--- src/rtl/expr_recognizer_if.sv ---
// Character stream in, recognition status out, between the character source and the evaluator.
interface expr_recognizer_if #(
    parameter int CNT_W = 8
);
    logic [7:0]       in;
    logic             in_valid;
    logic             out;
    logic             err;
    logic             done;
    logic             ok;
    logic [CNT_W-1:0] opnd_cnt;

    modport master (output in, in_valid, input out, err, done, ok, opnd_cnt);
    modport slave  (input in, in_valid, output out, err, done, ok, opnd_cnt);
endinterface

--- src/rtl/expr_recognizer.sv ---
// Recognizes "operand (op operand)*" terminated by '='.
// Operands are multi-digit decimal numbers; after an error the FSM waits for '=' to recover.
module expr_recognizer #(
    parameter int MAX_DIGITS = 4,
    parameter int MODE       = 0,
    parameter int CNT_W      = 8
) (
    input logic              clk,
    input logic              clr,
    expr_recognizer_if.slave bus
);
    localparam int DW = 4;
    localparam logic [CNT_W-1:0] CNT_MAX = '1;

    typedef enum logic [1:0] {START, NUM, OPR, ERR} state_t;

    state_t           state_q, state_d;
    logic [DW-1:0]    dcnt_q, dcnt_d;
    logic [CNT_W-1:0] cnt_q, cnt_d;
    logic             out_q, out_d;
    logic             err_q, err_d;
    logic             done_q, done_d;
    logic             ok_q, ok_d;

    logic             is_digit, is_term, is_op;
    logic [CNT_W-1:0] cnt_inc;

    always_comb begin
        is_digit = (bus.in >= 8'h30) && (bus.in <= 8'h39);
        is_term  = (bus.in == 8'h3D);
        if (MODE == 0) is_op = !is_digit && !is_term;
        else           is_op = (bus.in == 8'h2B) || (bus.in == 8'h2D) ||
                               (bus.in == 8'h2A) || (bus.in == 8'h2F);
        cnt_inc = (cnt_q == CNT_MAX) ? cnt_q : cnt_q + CNT_W'(1);
    end

    always_comb begin
        state_d = state_q;
        dcnt_d  = dcnt_q;
        cnt_d   = cnt_q;
        out_d   = out_q;
        err_d   = err_q;
        done_d  = 1'b0;
        ok_d    = ok_q;
        if (bus.in_valid) begin
            out_d = 1'b0;
            if (is_term) begin
                // Only a terminator right after a digit closes a well-formed expression.
                state_d = START;
                done_d  = 1'b1;
                ok_d    = (state_q == NUM);
                err_d   = 1'b0;
                cnt_d   = '0;
                dcnt_d  = '0;
            end else begin
                case (state_q)
                    START, OPR: begin
                        if (is_digit) begin
                            state_d = NUM;
                            dcnt_d  = DW'(1);
                            cnt_d   = cnt_inc;
                            out_d   = 1'b1;
                        end else begin
                            state_d = ERR;
                            err_d   = 1'b1;
                        end
                    end
                    NUM: begin
                        if (is_digit && (dcnt_q < DW'(MAX_DIGITS))) begin
                            dcnt_d = dcnt_q + DW'(1);
                            out_d  = 1'b1;
                        end else if (is_op && !is_digit) begin
                            state_d = OPR;
                        end else begin
                            state_d = ERR;
                            err_d   = 1'b1;
                        end
                    end
                    ERR: err_d = 1'b1;
                    default: begin
                        state_d = START;
                        err_d   = 1'b0;
                        cnt_d   = '0;
                        dcnt_d  = '0;
                    end
                endcase
            end
        end
    end

    always_ff @(posedge clk) begin
        if (!clr) begin
            state_q <= START;
            dcnt_q  <= '0;
            cnt_q   <= '0;
            out_q   <= 1'b0;
            err_q   <= 1'b0;
            done_q  <= 1'b0;
            ok_q    <= 1'b0;
        end else begin
            state_q <= state_d;
            dcnt_q  <= dcnt_d;
            cnt_q   <= cnt_d;
            out_q   <= out_d;
            err_q   <= err_d;
            done_q  <= done_d;
            ok_q    <= ok_d;
        end
    end

    assign bus.out      = out_q;
    assign bus.err      = err_q;
    assign bus.done     = done_q;
    assign bus.ok       = ok_q;
    assign bus.opnd_cnt = cnt_q;
endmodule

--- src/flat_wrapper.sv ---
// flat-port wrapper written by rule: the top's interface ports become plain ports
module expr_recognizer_flat 
#(
    parameter int MAX_DIGITS = 4,
    parameter int MODE       = 0,
    parameter int CNT_W      = 8
)
  (clk, clr, bus_in, bus_in_valid, bus_out, bus_err, bus_done, bus_ok, bus_opnd_cnt);
  expr_recognizer_if #(.CNT_W(CNT_W)) bus_i ();
  input logic clk;
  input logic clr;
  input wire logic [$bits(bus_i.in)-1:0] bus_in;
  input wire logic [$bits(bus_i.in_valid)-1:0] bus_in_valid;
  output wire logic [$bits(bus_i.out)-1:0] bus_out;
  output wire logic [$bits(bus_i.err)-1:0] bus_err;
  output wire logic [$bits(bus_i.done)-1:0] bus_done;
  output wire logic [$bits(bus_i.ok)-1:0] bus_ok;
  output wire logic [$bits(bus_i.opnd_cnt)-1:0] bus_opnd_cnt;
  assign bus_i.in = bus_in;
  assign bus_i.in_valid = bus_in_valid;
  assign bus_out = bus_i.out;
  assign bus_err = bus_i.err;
  assign bus_done = bus_i.done;
  assign bus_ok = bus_i.ok;
  assign bus_opnd_cnt = bus_i.opnd_cnt;
  expr_recognizer #(.MAX_DIGITS(MAX_DIGITS), .MODE(MODE), .CNT_W(CNT_W)) u_core (.clk(clk), .clr(clr), .bus(bus_i));
endmodule
--- config.mk ---
export PLATFORM = ihp-sg13g2
export DESIGN_NAME = expr_recognizer_flat
export DESIGN_NICKNAME = d
export VERILOG_FILES = /design/src/rtl/expr_recognizer_if.sv /design/src/rtl/expr_recognizer.sv /design/src/flat_wrapper.sv
export SDC_FILE = /design/constraint.sdc
export NUM_CORES = 1
export LEC_CHECK = 0
export BUFFER_PORTS_ARGS = -buffer_cell sg13g2_buf_2
export CORE_MARGIN = 30
export CORE_UTILIZATION = 40
export DETAILED_ROUTE_END_ITERATION = 8
export GPL_TIMING_DRIVEN = 0
export PLACE_DENSITY_LB_ADDON = 0.2
export SLEW_MARGIN = 0
export SYNTH_ARGS = -nofsm -noshare
export SYNTH_HDL_FRONTEND = slang
export SYNTH_SLANG_ARGS = --single-unit
--- constraint.sdc ---
create_clock -name clk -period 3 [get_ports clk]
set_input_delay 0.15 -clock clk [delete_from_list [all_inputs] [get_ports clk]]
set_output_delay 0.15 -clock clk [all_outputs]
set_load 0.01 [all_outputs]
# Word level (Yosys, flattened, before mapping)
# Cells that the tools add are included.
classes:
  add_sub_neg: 2
  multipliers: 0
  div_mod_pow: 0
  magnitude_cmp: 3
  n_eq_ne: 11
  shift: 0
  muxes: 23
  bitwise: 0
  n_reduce_logical: 17
ops:
  columns: ["cell", "n"]
  rows:
  - ["$mux 8", 4]
  - ["$mux 4", 3]
  - ["$reduce_and 4->1", 3]
  - ["$mux 1", 9]
  - ["$ne 3x2->1 const B", 3]
  - ["$add 8x1->8 const B", 1]
  - ["$eq 8x6->1 const B", 1]
  - ["$eq 8x8->1 const B", 1]
  - ["$ge 8x6->1 const B", 1]
  - ["$le 8x6->1 const B", 1]
  - ["$pmux 4 s2", 1]
  - ["$mux 2", 3]
  - ["$add 4x1->4 const B", 1]
  - ["$eq 2x2->1 const B", 2]
  - ["$logic_and 1x1->1", 4]
  - ["$lt 4x3->1 const B", 1]
  - ["$pmux 2 s2", 1]
  - ["$reduce_and 2->1", 2]
  - ["$reduce_bool 2->1", 2]
  - ["$ne 3x1->1 const B", 1]
  - ["$ne 3x3->1 const B", 1]
  - ["$pmux 1 s3", 1]
  - ["$reduce_and 3->1", 1]
  - ["$reduce_bool 3->1", 1]
  - ["6 further kinds", 7]
word_totals:
  ff_bits: 18
  latch_bits: 0
  ram_bits: 0
  romBits: 0
  input_bits: 11
  out_inout_bits: 12
  memories: 0

# Logic depth before layout (Yosys ltp)
# Gate-level depths: netlist (run 1).
depth:
  word_depth: 9
  ltp_mapped: 6

# Worst setup path before layout (run 1)
# No wires, ideal clock.
synth_path:
  path_kind: "input to register"
  startpoint: "input bus_in[2]"
  endpoint: "register u_core.cnt_q[6] (netlist: u_core.bus.opnd_cnt[6])"
  setup_time_ns: 0.119
  arrival_ns: 0.986
  required_ns: 2.881
  slack_ns: 1.895
  cell_stages: 6
  n_path_buf: 1
  path_cell_list: "o21ai_1 and4_1 buf_8 and4_1 o21ai_1 a21o_1"
synth_via:
  elab_chain_cells: 4
synth_lines:
  columns: ["element", "line_no", "rtl"]
  rows:
  - ["from (decl)", "flat_wrapper.sv:12", "input wire logic [$bits(bus_i.in)-1:0] bus_in;"]
  - ["$ge 8x6->1 or $le 8x6->1 (tied branches)", "expr_recognizer.sv:29", "is_digit = (bus.in >= 8'h30) && (bus.in <= 8'h39);"]
  - ["$logic_and 1x1->1", "expr_recognizer.sv:29", null]
  - ["$reduce_bool 2->1 (no source line)", null, null]
  - ["$reduce_and 4->1 (no source line)", null, null]
  - ["to (signal assigned)", "expr_recognizer.sv:103", "cnt_q <= cnt_d;"]
  - ["to (decl)", "expr_recognizer.sv:19", "logic [CNT_W-1:0] cnt_q, cnt_d;"]
# Several ways; a longest one is shown, not always the timed one.
# A chain may end at the register's enable or synchronous reset.

# Worst setup path after layout (run 1)
# Ends and elaborated chain as after synthesis.

==> results.md, run 1 <==
- Outcome: finished, final reports clean
- Flops & latches, synth: 18
- Average cell area after synthesis: 14.6 um^2
- Gate count after technology mapping: 135
- CTS H-Tree Depth: 2
- CTS clock-pin slew for the worst setup and hold paths: 40 ps
- Drt pass-1 iters: 4
- Crit-path slowest cell: sg13g2_o21ai_1
- Die Y-Extent: 130 um
- Achievable clock frequency: 912 MHz
- Highest cell delay on the worst timing path: 260 ps
- Overall power consumption: 0.000479 W
- Fraction of synthesized cell area taken by the top area cell type: 0.448
- Post-placement cell area: 2300 um^2
- Hold Fails Final Rpt: 0
- Final clock period utilization by the worst path: 0.366
- Cell area after synthesis: 1970 um^2
- Count of buffers inserted at the top-level ports: 22
- Primary flip-flop cell chosen by synthesis mapping: sg13g2_dfrbpq_1
- Horizontal extent of the die: 130 um
- Count of buffer and inverter cells on the critical path: 2
- Synth-to-layout area growth: 21.4%
- Dominant combinational cell family by area after synthesis: simple AND/OR/NAND/NOR gates
- Maximum vdd drop: 1.27 mV
- Ys Warns: 1
- Seq/Total Area, Yosys: 0.448
- CTS tree: done
- CORE AREA: 4740 um^2
- Number of buffers on the longest clock path: 2
- Top cells by area in the synthesized netlist: sg13g2_dfrbpq_1 45%, sg13g2_nand3_1 6.5%, sg13g2_nand2_1 5.9%, sg13g2_o21ai_1 5.1%, sg13g2_nand4_1 4.4%
- Number of max-cap violations: 0
- Compound-gate portion of the synthesized area: 0.128
- Crit path time final: 1100 ps
- Type of the worst setup path: in -> reg
- Via count normalized by instance count: 5.64
- Nature of the critical path startpoint: input port
- Number of vias after detailed routing: 1033
- Distinct cell type count after synthesis: 25
- Multiplexer fraction of the synthesized cell area: 0.0185
- Initial Utilization: 0.415
- Drt drc: 0
- Parity-gate share of the synthesized area counting xor and xnor cells: 0
- Count of final max-slew check failures: 0
- Initial antenna violation count: 0
- Endpoint type of the worst setup path: register
- Antenna cell count: 0
- Number of top-level pins: 23
- Area of all placed cells without fillers: 2390 um^2
- Commonest cells in the netlist: 18 x sg13g2_dfrbpq_1, 16 x sg13g2_nand2_1, 14 x sg13g2_nand3_1
- Slew @ Worst Pin: 297 ps
- Final setup violating endpoints: 0
- Placement Rows: 18
- Cell-by-cell trace of the critical path: buf_2, o21ai_1, and4_1, buf_8, and4_1, o21ai_1, a21o_1
- Pins over their fanout limit: 0
- Count of cells resized by post-cts repair: 0
- Vias in the first global route: 1059
- Die Footprint: 16900 um^2
- Post-CTS setup buffer count: 0
- Tap cell instance count: 0
- # clock sinks: 18
- Top cell type by total area after synthesis: sg13g2_dfrbpq_1
- Total CTS buffers: 5
- Dominant delay contributor by cell family on the critical path: compound AO/OA/AOI/OAI gates
- Most instantiated library cell after synthesis: sg13g2_dfrbpq_1
- Insertion delay to the later sink of the worst-skew pair: 190 ps
- Classification of the worst-slack hold path: in -> reg
- Overall global routing resource usage: 0.0333
- Final-stage net count: 194
- Largest fanout of any net on the critical path: 7
- Power density over the cells: 200 nW/um^2
- HPWL reported at the end of detailed placement: 3300 um
- Average wire length per cell after detail routing: 22.0 um
- Pin count of the biggest net entering global routing: 9
- Clock root buffer: sg13g2_buf_4
- Relative slew slack: 0.882
- Number of DRC markers in iteration 0: 59
- First-pass GRT wire length: 6310 um
- Simple-gate portion of the synthesized area: 0.358
- Cell leakage power: 155 nW
- Setup repair after global routing missed its margin: no
- Number of nets with antenna violations after routing: 0
- Total Wirelength: 4020 um
- Aggregate negative setup slack: 0 ps
- Remaining global-route overflow: 0
- Worst Clk Skew: 3.05 ps
- Required time at the worst-slack endpoint: 3070 ps
- Crit path arrival time: 1170 ps
- Finished Core Util: 0.504
- Layout cell share with drive strength beyond 1: 0.164
- Routability-driven placement congestion ratio: 0.530
- CTS Hold Bufs: 0
where the power goes:
part            total, W  switching (W)  internal [W]
sequential      0.000330     0.00000231      0.000328
combinational  0.0000309      0.0000194     0.0000115
clock           0.000117      0.0000540     0.0000631
total           0.000479      0.0000757      0.000403
path summary, 6_finish.rpt:
path	slack, ps	from	endpoint	cells after the start
max reg2reg	1910	u_core.state_q[0]	u_core.dcnt_q[1]	5
min	220	bus_in_valid	u_core.bus.done	3
min reg2reg	290	u_core.bus.err	u_core.bus.err	2
max	1900	bus_in[2]	u_core.bus.opnd_cnt[6]	7
per-layer routing:
layer | routed length, um | GRT usage
Metal5 | 0 | 0
Metal3 | 2030 | 0.0613
Metal2 | 1950 | 0.0728
Metal4 | 40 | 0
cell type report:
type	instances	area [um^2]
clock inverters	2	10.9
flip-flops and latches	18	882
repair buffers	24	214
fillers	285	2350
clock buffers	5	72.6
tie cells	18	131
plain buffers	4	47.2
multi-input cells	105	992
inverters	7	38.1
metrics by stage:
stage	hold slack, ps	setup slack [ps]	instances
final	216	1900	183
after global routing	219	1790	183
after CTS	215	1900	183
after detailed placement	282	1720	176
after global placement	284	1730	174
after floorplan	269	1900	152
worst reg2reg max path: cells and delay by family, from the launching register on:
kind | cells | stage delay, ps
flip-flops | 1 | 250
AND/OR/NAND/NOR | 5 | 730
state kept, by name, summed over array words and instances, names as in the netlist:
signal               cells
u_core.bus.opnd_cnt      8
u_core.dcnt_q            4
u_core.state_q           2
u_core.bus.done          1
u_core.bus.err           1
u_core.bus.ok            1
u_core.bus.out           1
cell families (layout without fill, tap and decap cells):
kind of cell,Yosys count,after routing
AND/OR/NAND/NOR,77,77
AO/OA/AOI/OAI,26,26
flip-flops,18,18
buffers and inverters,11,42
multiplexers,2,2
other,1,18
layout by cell type, fill, tap and decap left out, types with 2 or more instances in the layout:
| cell type | netlist | layout |
|---|---|---|
| sg13g2_nor2b_1 | 8 | 8 |
| sg13g2_inv_1 | 7 | 9 |
| sg13g2_tiehi | 1 | 18 |
| sg13g2_buf_2 | 1 | 23 |
| sg13g2_nor2_1 | 10 | 10 |
| sg13g2_buf_4 | 0 | 5 |
| sg13g2_and2_1 | 3 | 3 |
| sg13g2_buf_1 | 2 | 4 |
| sg13g2_a21o_1 | 3 | 3 |
| sg13g2_nor3_1 | 6 | 6 |
| sg13g2_and4_1 | 4 | 4 |
| sg13g2_nand3_1 | 14 | 14 |
| sg13g2_o21ai_1 | 11 | 11 |
| sg13g2_a21oi_1 | 9 | 9 |
| sg13g2_and3_1 | 2 | 2 |
| sg13g2_nand2_1 | 16 | 16 |
| sg13g2_nand2b_1 | 2 | 2 |
| sg13g2_a22oi_1 | 3 | 3 |
| sg13g2_nand4_1 | 8 | 8 |
| sg13g2_mux2_1 | 2 | 2 |
| sg13g2_dfrbpq_1 | 18 | 18 |
Note: power is estimated with default switching activity, not from simulation.
==> run 2: changes to the inputs <==
--- a/config.mk
+++ b/config.mk
@@ -5,6 +5,7 @@
 export SDC_FILE = /design/constraint.sdc
 export NUM_CORES = 1
 export LEC_CHECK = 0
+export ABC_AREA = 1
 export BUFFER_PORTS_ARGS = -buffer_cell sg13g2_buf_2
 export CORE_MARGIN = 30
 export CORE_UTILIZATION = 40
==> constraint.sdc (replaced) <==
create_clock -name clk -period 0.9 [get_ports clk]
set_input_delay 0.045 -clock clk [delete_from_list [all_inputs] [get_ports clk]]
set_output_delay 0.045 -clock clk [all_outputs]
set_load 0.01 [all_outputs]
==> run 2 against run 1 <==
Against the previous run: the run now ends with setup timing unresolved; non-clock buffer count up 20; power rose to 3.2 times the previous value; register-to-register slack worse by 2100 ps; clock power rose to 2.6 times the previous value; area after synthesis down 3.5%; largest power group unchanged; final cell count up 17%; worst setup slack worse by 2100 ps.
==> results.md, run 2 <==
- Outcome: finished with violations
- Violations in the final reports: setup timing
- Final clock period utilization by the worst path: 1.16
- Amount of wire on Metal4 after detailed routing: 393 um (+880%)
- Overall power consumption: 0.00155 W (+220%)
- Worst reg2reg endpoint: u_core.bus.opnd_cnt[3]
- Top cells by area in the synthesized netlist: sg13g2_dfrbpq_1 46%, sg13g2_nand2_1 13%, sg13g2_nor2_1 7.6%, sg13g2_a21oi_1 6.2%, sg13g2_nand3_1 6.2%
- Type of the worst setup path: reg -> reg
- Maximum vdd drop: 4.22 mV (+230%)
- Final worst slack: -147 ps (-2050 ps)
- HPWL reported at the end of detailed placement: 3060 um (-7.5%)
- CTS tree: done
- Number of buffers on the longest clock path: 2 (unchanged)
- Die Y-Extent: 129 um (-0.95%)
- Initial antenna violation count: 0 (unchanged)
- Vias in the first global route: 989 (-6.6%)
- Average wire length per cell after detail routing: 21.0 um (-4.3%)
- Via count normalized by instance count: 5.28 (-6.5%)
- Number of nets with antenna violations after routing: 0 (unchanged)
- Primary flip-flop cell chosen by synthesis mapping: sg13g2_dfrbpq_1
- Most frequent standard cell in the layout excluding fill and tap cells: sg13g2_buf_2
- Post-placement cell area: 2250 um^2 (-2.4%)
- CTS clock-pin slew for the worst setup and hold paths: 60 ps (+20 ps)
- Commonest cells after routing, fill and taps aside: 31 x sg13g2_buf_2, 26 x sg13g2_nand2_1, 21 x sg13g2_buf_1
- Endpoint type of the worst setup path: register
- Commonest cells in the netlist: 34 x sg13g2_nand2_1, 20 x sg13g2_nor2_1, 18 x sg13g2_dfrbpq_1
- Max reg flops: 8 (unchanged)
- Classification of the worst-slack hold path: in -> reg
- Nature of the critical path startpoint: register
- Horizontal extent of the die: 129 um (-0.95%)
- Initial Utilization: 0.406 (-0.00895)
- Metal2 wire length: 2280 um (+17%)
- Pin count of the biggest net entering global routing: 9 (unchanged)
- Antenna cell count: 0 (unchanged)
- Worst Clk Skew: 10.2 ps (+7.13 ps)
- Required time at the worst-slack endpoint: 970 ps (-2100 ps)
- Layout Cells excl Fill: 214 (+17%)
- Count of filler cells inserted in the layout: 283 (-0.70%)
- Layout cell share with drive strength beyond 1: 0.332 (+0.168)
- Placed cells: 185 (+5.1%)
- First-pass GRT wire length: 6260 um (-0.79%)
- Share of total power in the clock network: 0.200 (-0.045)
- Total CTS buffers: 5 (unchanged)
- Slew @ Worst Pin: 179 ps (-118 ps)
- Flops & latches, synth: 18 (unchanged)
- Distinct cell type count after synthesis: 19 (-24%)
- Crit path arrival time: 1110 ps (-60 ps)
- Routability-driven placement congestion ratio: 0.544 (+2.5%)
- Cell leakage power: 140 nW (-9.9%)
- Hold wc startpoint: clr
- Seq/Total Area, Yosys: 0.465 (+0.0163)
- Largest fanout of any net on the critical path: 4 (-3)
- Total Wirelength: 4500 um (+12%)
- Clock root buffer: sg13g2_buf_2
- Gate power share: 0.085 (+0.020)
- Relative slew slack: 0.928 (+0.0469)
- Source of the worst register-to-register timing path: u_core.bus.opnd_cnt[1]
- Cell-internal power: 0.00127 W (+210%)
- Finished Core Util: 0.552 (+0.0478)
- Synth-to-layout area growth: 35.9%
- Final setup violating endpoints: 12 (+12)
- Achievable clock frequency: 955 MHz
- Placement Rows: 18 (unchanged)
- Worst R2R Setup Slack: -150 ps (-2060 ps)
- Area of all placed cells without fillers: 2580 um^2 (+8.0%)
- Number of vias after detailed routing: 1129 (+9.3%)
- CTS Hold Bufs: 0 (unchanged)
- Count of buffers inserted at the top-level ports: 21 (-4.5%)
- Most instantiated library cell after synthesis: sg13g2_nand2_1
- Overall global routing resource usage: 0.0359 (+0.00265)
- Number of top-level pins: 23 (unchanged)
- Tap cell instance count: 0 (unchanged)
- Gate count after technology mapping: 143 (+5.9%)
- Top cell type by total area after synthesis: sg13g2_dfrbpq_1
- Average cell area after synthesis: 13.3 um^2 (-8.9%)
- Hold Fails Final Rpt: 0 (unchanged)
- Worst R2R Path Depth: 7 (+2)
- Fraction of synthesized cell area taken by the top area cell type: 0.465 (+0.0163)
- CTS H-Tree Depth: 2 (unchanged)
- Number of max-cap violations: 0 (unchanged)
- Net switching power figure: 0.000282 W (+270%)
- Remaining global-route overflow: 0 (unchanged)
- Proportion of total power due to net switching: 0.182 (+0.0239)
- Hold path depth: 3 (unchanged)
- Metal3 wire length: 1820 um (-10%)
- Insertion delay to the later sink of the worst-skew pair: 200 ps (about the same)
- Power density over the cells: 601 nW/um^2 (+200%)
- Crit path time final: 1050 ps
- Cell area after synthesis: 1900 um^2 (-3.5%)
- Count of final max-slew check failures: 0 (unchanged)
- Number of DRC markers in iteration 0: 48 (-19%)
- Hold EP: u_core.bus.out
- Die Footprint: 16600 um^2 (-1.9%)
- Sequential power share: 0.715 (+0.025)
- Drt pass-1 iters: 4 (unchanged)
- CORE AREA: 4670 um^2 (-1.4%)
- Setup repair after global routing missed its margin: yes
- # clock sinks: 18 (unchanged)
- Drt drc: 0 (unchanged)
- Pins over their fanout limit: 0 (unchanged)
- Final-stage net count: 225 (+16%)
- Ys Warns: 1 (unchanged)
[run 2: cell count changes after synthesis, sizes merged, moves of 2 or more]
| cell | previous run | this run |
|---|---|---|
| a22oi | 3 | 0 |
| nor2 | 10 | 20 |
| nor2b | 8 | 3 |
| nand4 | 8 | 1 |
| o21ai | 11 | 6 |
| inv | 7 | 17 |
| and2 | 3 | 0 |
| nand2 | 17 | 38 |
| and4 | 4 | 0 |
| mux2 | 2 | 0 |
| xnor2 | 0 | 2 |
| a21oi | 9 | 13 |
| buf | 4 | 1 |
| a21o | 3 | 0 |
[run 2: area by class of cell]
class / count / area [um^2] / area share
Buffer: 1 / 7.26 / 0.00281
Clock buffer: 5 / 45.4 / 0.0176
Clock inverter: 2 / 10.9 / 0.00422
Inverter: 17 / 105 / 0.0408
Multi-Input combinational cell: 106 / 991 / 0.384
Sequential cell: 18 / 893 / 0.346
Tie cell: 18 / 131 / 0.0507
Timing Repair Buffer: 47 / 396 / 0.153
[run 2: repair_timing]
item	in CTS	in global routing
setup buffers	12	11
endpoints found under the setup margin	15	16
cloned	0	0
resized for setup	14	20
pin swaps	4	14
[run 2: worst max path at each step]
stage	start	slack [ps]	end	cells after the start
2_1_floorplan	u_core.bus.opnd_cnt[0]	-170	u_core.bus.opnd_cnt[1]	7
3_3_place_gp	u_core.bus.opnd_cnt[0]	-330	u_core.bus.opnd_cnt[1]	7
3_5_place_dp	bus_in[5]	-390	u_core.bus.opnd_cnt[6]	11
4_1_cts	u_core.bus.opnd_cnt[1]	-100	u_core.bus.opnd_cnt[1]	7
5_1_grt	u_core.bus.opnd_cnt[2]	-230	u_core.bus.opnd_cnt[3]	7
6_report	u_core.bus.opnd_cnt[1]	-150	u_core.bus.opnd_cnt[3]	7
[run 2: cell families (layout without fill, tap and decap cells)]
kind of cell | after synthesis | count (layout) | synth area share
AO/OA/AOI/OAI | 19 | 19 | 0.0908
XOR/XNOR | 3 | 3 | 0.0229
buffers and inverters | 18 | 72 | 0.0535
flip-flops | 18 | 18 | 0.465
other | 1 | 18 | 0.00382
AND/OR/NAND/NOR | 84 | 84 | 0.364
[run 2: layer usage]
metal | vias to the layer above | global-route usage | share of wire
Metal4 | 0 | 0.00400 | 0.087
Metal1 | 597 | - | -
Metal5 | - | 0 | 0
Metal2 | 472 | 0.0895 | 0.51
Metal3 | 60 | 0.0547 | 0.40
[run 2: power by group through the flow]
stage | Clock, W | Combinational, W | Sequential, W
3_5_place_dp | 0 | 0.0000999 | 0.00112
5_1_grt | 0.000354 | 0.000146 | 0.00111
3_3_place_gp | 0 | 0.0000946 | 0.00112
2_1_floorplan | 0 | 0.0000597 | 0.00112
4_1_cts | 0.000325 | 0.000111 | 0.00110
6_report | 0.000310 | 0.000131 | 0.00111
[run 2: per-stage QoR]
step                      setup slack, ps  setup TNS (ps)  hold slack [ps]
after detailed placement             -385           -5050              266
after floorplan                      -170           -1200              182
final                                -147           -1070             50.5
after CTS                           -96.7            -631             43.6
after global routing                 -226           -2000             48.8
after global placement               -334           -3730              278
[run 2: critical path, stage by stage (launching register included)]
cell	delay, ps
sg13g2_dfrbpq_2	200
sg13g2_nand3_1	120
sg13g2_nor3_2	100
sg13g2_nand4_1	150
sg13g2_nand2_2	70
sg13g2_buf_2	100
sg13g2_nand3_1	90
sg13g2_a21oi_1	90
